<file path="config.mk">
export PLATFORM = asap7
export DESIGN_NAME = uart_rx_word
export DESIGN_NICKNAME = d
export VERILOG_FILES = /design/src/rtl/uart_rx_word.sv
export SDC_FILE = /design/constraint.sdc
export NUM_CORES = 1
export LEC_CHECK = 0
export BUFFER_PORTS_ARGS = -buffer_cell BUFx2_ASAP7_75t_R
export CAP_MARGIN = 20
export CORE_ASPECT_RATIO = 0.8
export CORE_UTILIZATION = 48
export CORNER = BC
export DETAILED_ROUTE_END_ITERATION = 6
export PLACE_DENSITY = 0.76
export SKIP_CTS_REPAIR_TIMING = 1
export SYNTH_ARGS = -nofsm -noshare
export SYNTH_HDL_FRONTEND = slang
export SYNTH_SLANG_ARGS = --single-unit
</file>
<file path="constraint.sdc">
# times in ps, capacitances in fF
create_clock -name clk -period 280 [get_ports clk]
set_clock_uncertainty 20 [all_clocks]
set_input_delay 56 -clock clk [delete_from_list [all_inputs] [get_ports clk]]
set_output_delay 56 -clock clk [all_outputs]
set_load 10 [all_outputs]
</file>
<file path="src/rtl/uart_rx_word.sv">
// 8N1 UART receiver: mid-bit sampling of a synchronised rx line, per-byte output,
// and reassembly of NUM_BYTES consecutive good bytes into one word (first byte in the MSBs).
module uart_rx_word #(
    parameter int CLK_FREQ     = 12_000_000,
    parameter int BAUD         = 9600,
    parameter int CLKS_PER_BIT = CLK_FREQ / BAUD,
    parameter int NUM_BYTES    = 4
) (
    input  logic                   clk,
    input  logic                   rst,
    input  logic                   rx,
    output logic [7:0]             byte_out,
    output logic                   byte_valid,
    output logic [8*NUM_BYTES-1:0] data_out,
    output logic                   data_valid,
    output logic                   frame_err,
    output logic                   busy
);

    localparam int CNT_W  = $clog2(CLKS_PER_BIT);
    localparam int WORD_W = 8 * NUM_BYTES;
    localparam int IDX_W  = (NUM_BYTES > 1) ? $clog2(NUM_BYTES) : 1;

    localparam logic [CNT_W-1:0] HALF_LAST = CNT_W'(CLKS_PER_BIT / 2 - 1);
    localparam logic [CNT_W-1:0] BIT_LAST  = CNT_W'(CLKS_PER_BIT - 1);
    localparam logic [IDX_W-1:0] BYTE_LAST = IDX_W'(NUM_BYTES - 1);

    typedef enum logic [1:0] {
        IDLE,
        START,
        DATA,
        STOP
    } state_t;

    state_t             state;
    logic               rx_meta;
    logic               rx_s;
    logic [CNT_W-1:0]   cnt;
    logic [2:0]         bit_idx;
    logic [IDX_W-1:0]   byte_idx;
    logic [7:0]         shift;
    logic [WORD_W-1:0]  word;
    logic [WORD_W-1:0]  word_next;

    // Shift form keeps this valid for any NUM_BYTES, including 1.
    assign word_next = (word << 8) | WORD_W'(shift);

    // NOTE: the synchroniser resets to the idle level so reset never looks like a start edge.
    always_ff @(posedge clk) begin
        if (rst) begin
            rx_meta <= 1'b1;
            rx_s    <= 1'b1;
        end else begin
            rx_meta <= rx;
            rx_s    <= rx_meta;
        end
    end

    // NOTE: non-blocking assignments only, so every branch reads the pre-edge values.
    always_ff @(posedge clk) begin
        if (rst) begin
            state      <= IDLE;
            cnt        <= '0;
            bit_idx    <= '0;
            byte_idx   <= '0;
            shift      <= '0;
            word       <= '0;
            byte_out   <= '0;
            data_out   <= '0;
            byte_valid <= 1'b0;
            data_valid <= 1'b0;
            frame_err  <= 1'b0;
            busy       <= 1'b0;
        end else begin
            byte_valid <= 1'b0;
            data_valid <= 1'b0;
            frame_err  <= 1'b0;

            unique case (state)
                IDLE: begin
                    if (!rx_s) begin
                        state <= START;
                        cnt   <= '0;
                        busy  <= 1'b1;
                    end
                end

                START: begin
                    if (cnt == HALF_LAST) begin
                        if (rx_s) begin
                            state <= IDLE;
                            busy  <= 1'b0;
                        end else begin
                            state   <= DATA;
                            cnt     <= '0;
                            bit_idx <= '0;
                        end
                    end else begin
                        cnt <= cnt + 1'b1;
                    end
                end

                DATA: begin
                    if (cnt == BIT_LAST) begin
                        cnt     <= '0;
                        shift   <= {rx_s, shift[7:1]};
                        bit_idx <= bit_idx + 3'd1;
                        if (bit_idx == 3'd7) begin
                            state <= STOP;
                        end
                    end else begin
                        cnt <= cnt + 1'b1;
                    end
                end

                STOP: begin
                    if (cnt == BIT_LAST) begin
                        // Leave mid-stop-bit so a back-to-back start edge is not missed.
                        state <= IDLE;
                        busy  <= 1'b0;
                        cnt   <= '0;
                        if (rx_s) begin
                            byte_out   <= shift;
                            byte_valid <= 1'b1;
                            word       <= word_next;
                            if (byte_idx == BYTE_LAST) begin
                                data_out   <= word_next;
                                data_valid <= 1'b1;
                                byte_idx   <= '0;
                            end else begin
                                byte_idx <= byte_idx + 1'b1;
                            end
                        end else begin
                            frame_err <= 1'b1;
                            word      <= '0;
                            byte_idx  <= '0;
                        end
                    end else begin
                        cnt <= cnt + 1'b1;
                    end
                end

                default: begin
                    state <= IDLE;
                    busy  <= 1'b0;
                end
            endcase
        end
    end

endmodule

</file>
==> results of run 1 <==
==> metrics by stage <==
| stage | setup WS [ps] | power (mW) |
|---|---|---|
| 2_1_floorplan | 39.3 | 0.573 |
| 3_5_place_dp | 31.6 | 0.575 |
| 6_report | 22.4 | 0.923 |
| 5_1_grt | 18.2 | 0.943 |
| 3_3_place_gp | 31.8 | 0.575 |
| 4_1_cts | 27.7 | 0.924 |
==> how the worst min path moves through the flow <==
stage | from | to | slack (ps) | cells after the start
6_report | rx | rx_meta | 11 | 3
5_1_grt | rx | rx_meta | 8 | 3
4_1_cts | rx | rx_meta | -2 | 2
3_5_place_dp | rx_meta | rx_s | 12 | 1
3_3_place_gp | rx_meta | rx_s | 10 | 1
2_1_floorplan | rx_meta | rx_s | 10 | 1
==> report_power, final <==
part	switching, mW	internal, mW	leakage (nW)	total (mW)
Sequential	0.00470	0.516	15.8	0.520
Clock	0.179	0.190	1.88	0.369
Combinational	0.0229	0.0109	24.6	0.0338
Total	0.206	0.716	42.2	0.923
==> worst register-to-register path: stages, from the launching register on <==
cell,delay (ps)
DFFHQNx1,57
NAND2x1,10
OR5x1,41
OR4x1,40
OR3x1,29
BUFx6f,26
OAI22x1,23
==> registers in the layout, indices dropped and copies added (netlist names) <==
register    count
shift           8
busy            1
rx_s            1
state           2
byte_out        8
rx_meta         1
frame_err       1
data_out       32
byte_idx        2
byte_valid      1
cnt            11
word           24
bit_idx         3
data_valid      1
==> cell usage in the layout, fill, tap and decap left out, drive strengths merged <==
cell type   n
NOR2        8
AND2        6
DFFHQN     96
AO221       3
NAND2      52
XNOR2       2
OR5         3
AOI21       6
BUF        71
AND3       10
AND5        6
INV        71
OR2         2
OAI21       7
OA211      44
OA31        1
AO22        2
AO32        3
AND4        3
OR4         3
OAI22      34
OA21       11
OR3        16
AO21       10
NAND3       1
==> synthesized netlist by cell type, drive strengths merged <==
library cell / count
OA211: 44
OR5: 3
OA31: 1
AND2: 6
NAND2: 52
OAI21: 7
AO32: 3
OR2: 2
OR4: 3
AND3: 10
NOR2: 8
AND5: 6
BUF: 35
OA21: 11
AO22: 2
AOI21: 6
AO221: 3
OAI22: 34
DFFHQN: 96
AND4: 3
AO21: 10
NAND3: 1
OR3: 16
INV: 69
XNOR2: 2
==> layer usage <==
metal / vias to the layer above / track usage, % / share of wire [%]
M5: 0 / 1.97 / 2.8
M1: 1545 / - / -
M4: 34 / 3.13 / 9.8
M7: - / 0 / 0
M6: 0 / 0 / 0
M2: 2094 / 17.4 / 41
M3: 200 / 13.5 / 46
==> cell families after synthesis <==
group                  after synthesis  share of synthesized area, %
AO/OA/AOI/OAI                      121                          24.9
XOR/XNOR                             2                         0.537
buffers and inverters              104                          10.9
flip-flops                          96                          46.9
AND/OR/NAND/NOR                    110                          16.8
==> area by class of cell <==
| class | instances | area, sq um |
|---|---|---|
| fillers | 570 | 55.5 |
| repair buffers | 58 | 4.56 |
| well taps | 72 | 2.10 |
| inverters | 69 | 3.02 |
| flip-flops and latches | 96 | 28.0 |
| clock buffers | 13 | 1.98 |
| multi-input cells | 233 | 25.4 |
| clock inverters | 2 | 0.190 |
==> results.ini, run 1 <==
[detailed_routing]
vias_per_cell = 7.13
first_pass_iters = 3
vias = 3873
ant_nets = 0
drc_errors = 0
wl_m2_um = 416
wl_per_cell_um = 1.88
wirelength_um = 1020
drtIter0Drc = 103
wl_m4_um = 100
wl_m3_um = 473

[pwr]
power.leakage_nw = 42.2
p_per_area_nw_per_um2 = 14100
peakVddDrop_mv = 4.04

[grt]
grt_max_degree = 38
grt_pass1_wl_um = 1690
grt_pass1_vias = 3599
overflow = 0
grt.total_usage_pct = 7.31

[timing]
slew_headroom_pct = 73.2
timing.setup.tns_ps = 0
layout_min_cycle_time_ps = 258
fin_crit_sh_pct = 92.0
tightest_slew_ps = 85.6
clock.fmax_mhz = 3880
slew_viol_final = 0
rsz0062_at_grt = false
setup_viol = 0
hold_slack_ps = 10.8
hold_viol = 0

[critical_path]
crit_cells = 6
reg2reg_from = cnt[1]
cp.required_ps = 296
criticalPathCategory = flip-flop to flip-flop
endpoint = word[17]
max_stage_delay_ps = 57
crit_family = simple AND/OR/NAND/NOR gates
arrival_ps = 274
cp_max_fo = 23
crit_buf_inv = 1
reg2reg_depth = 6
regToRegSetupSlack_ps = 22
rr_endpoint = word[17]
critPathSlowestCell = DFFHQNx1
worst_setup_path_end_kind = flip-flop
critPathLaunchType = flip-flop
cp-startpoint = cnt[1]
crit_chain = NAND2x1, OR5x1, OR4x1, OR3x1, BUFx6f, OAI22x1

[die]
start_util_pct = 49.5
die_x_um = 14.5
ios = 47
die_h_um = 12.0
dieArea_sq_um = 173
core-area_sq_um = 121
rows = 36

[placement]
place_hpwl_um = 717
portBuffers = 46
dp_cells = 527
gp_congestion = 0.519
place_area_sq_um = 63.0

[clock_network]
clockRootBuffer = BUFx4
cts_max_path_buffers = 2
cts_max_level = 3
clk_pin_slew_ps = 21
cts_buffers = 9
cts_tree = done
cts_sinks = 96
clk_latency_ps = 49

[final_layout]
nets = 470
fin_area_sq_um = 65.3
utilization_pct = 54.1
layout-drive-gt1-share_pct = 29.7
antennaDiodeCount = 0
stdcell_count = 543
area_growth_pct = 9.22

[run]
cap_violations = 0

[logic_synthesis]
synth_cell_types = 29
yosysSeqAreaShare_pct = 46.9
yosysTopAreaCellShare_pct = 46.9
netlist_instances = 433
netlist_area_sq_um = 59.7
synthTopCellsByArea = DFFHQNx1 47%, OA211x2 8.6%, OAI22x1 8.3%
synth_area_per_cell_sq_um = 0.138
synth_nets = 436
yosys_warnings = 1
synth_top_area_cell = DFFHQNx1
yosys_register_bits = 96

[outcome]
status = finished clean

[hold_path]
hold_path.class = input pin to flip-flop

Power figures use the tool's default switching activity.
==> inputs of run 2 (changes only) <==
- CELL_PAD_IN_SITES_DETAIL_PLACEMENT: default -> 1
- CELL_PAD_IN_SITES_GLOBAL_PLACEMENT: default -> 2
- CORE_UTILIZATION: 48 -> 40
- PLACE_DENSITY: 0.76 -> 0.89
==> run 2 against run 1 <==
Net effect: wire length grew 10%; sequential cell count stayed put; highest routed layer unchanged; sequential share of layout area down 0.21 points; non-clock buffer count grew 2; sequential power about the same; die area increased by 17%; critical endpoint is now word[22]; final area grew 0.49%; global-route usage down 0.28 points; combinational power increased by 4%; largest power group unchanged; utilization shrank 9.4 points; power down 2.1%; via count up 1.4%.
==> results.ini, run 2 (synthesized netlist as in run 1, its figures left out) <==
[detailed_routing]
ant_nets = 0
wl_per_cell_um = 2.03
drtIter0Drc = 96
drc_errors = 0
first_pass_iters = 4
wl_m2_um = 472
vias_per_cell = 7.09
wirelength_um = 1130
wl_m3_um = 545
wl_m4_um = 85
vias = 3928

[grt]
overflow = 0
grt_pass1_wl_um = 1830
grt.total_usage_pct = 7.03
grt_pass1_vias = 3765
grt_max_degree = 59

[critical_path]
regToRegSetupSlack_ps = 12
rr_endpoint = word[22]
criticalPathCategory = flip-flop to flip-flop
critPathSlowestCell = DFFHQNx1
reg2reg_depth = 6
worst_setup_path_end_kind = flip-flop
reg2reg_from = cnt[1]
critPathLaunchType = flip-flop
crit_chain = NAND2x1, OR5x1, OR4x1, OR3x1, BUFx6f, OAI22x1
cp.required_ps = 296
arrival_ps = 284
max_stage_delay_ps = 57
cp_max_fo = 33

[timing]
clock.fmax_mhz = 3730
fin_crit_sh_pct = 95.8
hold_slack_ps = 9.86
rsz0062_at_grt = false
timing.setup.tns_ps = 0
hold_viol = 0
setup_viol = 0
layout_min_cycle_time_ps = 268
slew_viol_final = 0
slew_headroom_pct = 74.6
tightest_slew_ps = 81.2

[die]
rows = 40
start_util_pct = 40.7
dieArea_sq_um = 203
core-area_sq_um = 147
ios = 47
die_x_um = 15.7
die_h_um = 12.9

[clock_network]
cts_sinks = 96
cts_buffers = 9
clk_latency_ps = 49
cts_tree = done
cts_max_level = 3
cts_max_path_buffers = 2
clk_pin_slew_ps = 21
clockRootBuffer = BUFx4

[outcome]
status = finished clean

[pwr]
peakVddDrop_mv = 4.19
p_per_area_nw_per_um2 = 13800
power.leakage_nw = 42.3
finalPower_uw = 903

[final_layout]
nets = 472
reg.largest.list = data_out: 32 flops, word: 24 flops, cnt: 11 flops
layout-drive-gt1-share_pct = 30.2
area_growth_pct = 9.76
largest_register_ffs = 32
regMostFlops = data_out
antennaDiodeCount = 0
layout_commonest_cell = DFFHQNx1
layout_common_cells = 96 x DFFHQNx1, 69 x INVx1, 52 x NAND2x1
stdcell_count = 554

[hold_path]
hold_path.class = input pin to flip-flop
hold_end = rx_meta
holdPathStages = 3
min_from = rx

[placement]
portBuffers = 46
place_hpwl_um = 798
gp_congestion = 0.523
dp_cells = 537

[run]
cap_violations = 0

## run 2: cell count changes in the layout (fill, tap and decap cells not counted)
cell,before,now
BUFx24,2,1
BUFx2,48,50
BUFx4f,1,0
BUFx6f,3,4
INVx5,0,1
INVx3,1,0
BUFx3,8,9
BUFx12,0,1
## run 2: worst max path at each step
stage               startpoint      endpoint  depth (start not counted)
detailed placement      cnt[1]  data_out[13]                          6
global route            cnt[9]      word[22]                          6
floorplan               cnt[7]   data_out[0]                          7
global placement        cnt[1]  data_out[14]                          6
CTS                     cnt[1]      word[22]                          6
finish                  cnt[1]      word[22]                          6
## run 2: where the power goes
group | internal, mW | switching, mW
Sequential | 0.516 | 0.00432
Clock | 0.168 | 0.180
Combinational | 0.0114 | 0.0238
Total | 0.695 | 0.208
## run 2: layer usage
layer	track usage [%]	vias to the layer above	part of all wire, %
M2	15.9	2160	42
M5	1.51	0	2.0
M3	14.0	184	48
M6	0	0	0
M7	0	-	0
M1	-	1550	-
M4	2.82	34	7.5
## run 2: area by class of cell
class                           count  area, sq um
Inverter                           69         3.02
Clock inverter                      2        0.219
Fill cell                         885         81.4
Timing Repair Buffer               60         4.80
Multi-Input combinational cell    233         25.4
Sequential cell                    96         28.0
Tap cell                           80         2.33
Clock buffer                       14         1.81
## run 2: worst max-delay path, delay by kind of cell (launching register included)
kind,cells,cell delay [ps]
and+or+nand+nor,4,117
buffers and inverters,1,26
AOI/OAI and AO/OA,1,18
DFF,1,57
## run 2: metrics by stage
step	cell area [sq um]	setup slack (ps)	util [%]
4_1_cts	65.5	20.6	44.6
6_report	65.6	11.7	44.6
2_1_floorplan	59.7	39.3	-
5_1_grt	65.6	10.7	44.6
3_3_place_gp	63.5	26.7	43.2
3_5_place_dp	63.5	21.0	43.2
==> inputs of run 3 (changes only) <==
- CORE_UTILIZATION: 40 -> 43
- PLACE_DENSITY: 0.89 -> 0.94
- clock period: 280 -> 350 ps (I/O delays scaled with it)
==> run 3 against run 2 <==
Net effect: critical path depth is the same; wire length decreased by 0.62%; largest cell class unchanged; setup slack improved by 64 ps; sequential power down 20%; sequential cell count is the same.
==> results.ini, run 3 (synthesized netlist as in run 1, its figures left out) <==
[outcome]
status = finished clean

[pwr]
power.leakage_nw = 41.4
peakVddDrop_mv = 3.55
p_per_area_nw_per_um2 = 11000

[critical_path]
worst_setup_path_end_kind = flip-flop
rr_endpoint = byte_out[5]
critPathSlowestCell = DFFHQNx1
cp.required_ps = 368
reg2reg_from = cnt[4]
criticalPathCategory = flip-flop to flip-flop
cp_max_fo = 33
max_stage_delay_ps = 57
crit_cells = 6
arrival_ps = 292
crit_chain = INVx1, OR5x1, OR4x1, OR3x1, BUFx6f, OAI22x1
crit_buf_inv = 2
crit_family = simple AND/OR/NAND/NOR gates
endpoint = byte_out[5]
critPathLaunchType = flip-flop
reg2reg_depth = 6
cp-startpoint = cnt[4]
regToRegSetupSlack_ps = 76

[grt]
overflow = 0
grt_max_degree = 34
grt.total_usage_pct = 7.44
grt_pass1_vias = 3688
grt_pass1_wl_um = 1840

[detailed_routing]
ant_nets = 0
wl_per_cell_um = 2.06
first_pass_iters = 3
wirelength_um = 1120
drtIter0Drc = 204
wl_m4_um = 83
vias = 3869
wl_m3_um = 510
wl_m2_um = 508
drc_errors = 0
vias_per_cell = 7.13

[clock_network]
cts_buffers = 9
clk_pin_slew_ps = 22
cts_sinks = 96
cts_tree = done
cts_max_level = 3
clockRootBuffer = BUFx4
clk_latency_ps = 50
cts_max_path_buffers = 2

[final_layout]
area_growth_pct = 8.35
reg.largest.list = data_out: 32 flops, word: 24 flops, cnt: 11 flops
multi_input_area_sq_um = 25.4
fillCellCount = 862
fin_area_sq_um = 64.7
layout-drive-gt1-share_pct = 29.1
largest_register_ffs = 32
layout_common_cells = 96 x DFFHQNx1, 69 x INVx1, 52 x NAND2x1
utilization_pct = 48.1
antennaDiodeCount = 0
regMostFlops = data_out
register_area_sq_um = 28.0
layout_commonest_cell = DFFHQNx1
nets = 465

[run]
cap_violations = 0

[placement]
place_area_sq_um = 62.8
gp_congestion = 0.556
place_hpwl_um = 793
portBuffers = 46

[timing]
hold_viol = 0
tightest_slew_ps = 77.0
fin_crit_sh_pct = 78.3
rsz0062_at_grt = false
layout_min_cycle_time_ps = 274
clock.fmax_mhz = 3650
slew_headroom_pct = 76.0
slew_viol_final = 0
timing.setup.tns_ps = 0
setup_viol = 0
hold_slack_ps = 10.3

[die]
ios = 47
core-area_sq_um = 135
die_h_um = 12.5
rows = 38
start_util_pct = 44.4
die_x_um = 15.2
dieArea_sq_um = 190

[hold_path]
hold_path.class = flip-flop to flip-flop

[run 3: how the worst min path moves through the flow]
| stage | startpoint | to | slack (ps) | depth (start not counted) |
|---|---|---|---|---|
| global placement | rx_meta | rx_s | 12 | 1 |
| detailed placement | rx_meta | rx_s | 12 | 1 |
| finish | rx_meta | rx_s | 10 | 1 |
| CTS | rx | rx_meta | 10 | 2 |
| floorplan | rx_meta | rx_s | 10 | 1 |
| global route | rx | rx_meta | 8 | 2 |
[run 3: report_power, final]
group	internal (mW)	total, mW	switching (mW)
sequential	0.412	0.416	0.00393
clock	0.119	0.270	0.151
combinational	0.00827	0.0267	0.0184
total	0.540	0.713	0.173
[run 3: area by class of cell]
type	instances	area share (%)
Clock inverter	4	0.631
Tap cell	76	3.42
Sequential cell	96	43.2
Timing Repair Buffer	53	6.40
Clock buffer	12	2.39
Multi-Input combinational cell	233	39.3
Inverter	69	4.66
[run 3: metal layers]
metal	global-route usage, %	vias up	part of all wire, %
M1	-	1536	-
M2	18.7	2133	45
M3	13.4	170	46
M4	3.01	30	7.4
M5	1.53	0	1.6
M6	0	0	0
M7	0	-	0
[run 3: through the flow]
stage          worst slack (ps)  power [mW]  cells
2_1_floorplan               109       0.458    433
6_report                   76.0       0.713    543
4_1_cts                    80.1       0.716    543
5_1_grt                    70.1       0.730    543
3_5_place_dp               76.5       0.460    527
3_3_place_gp               81.3       0.460    527
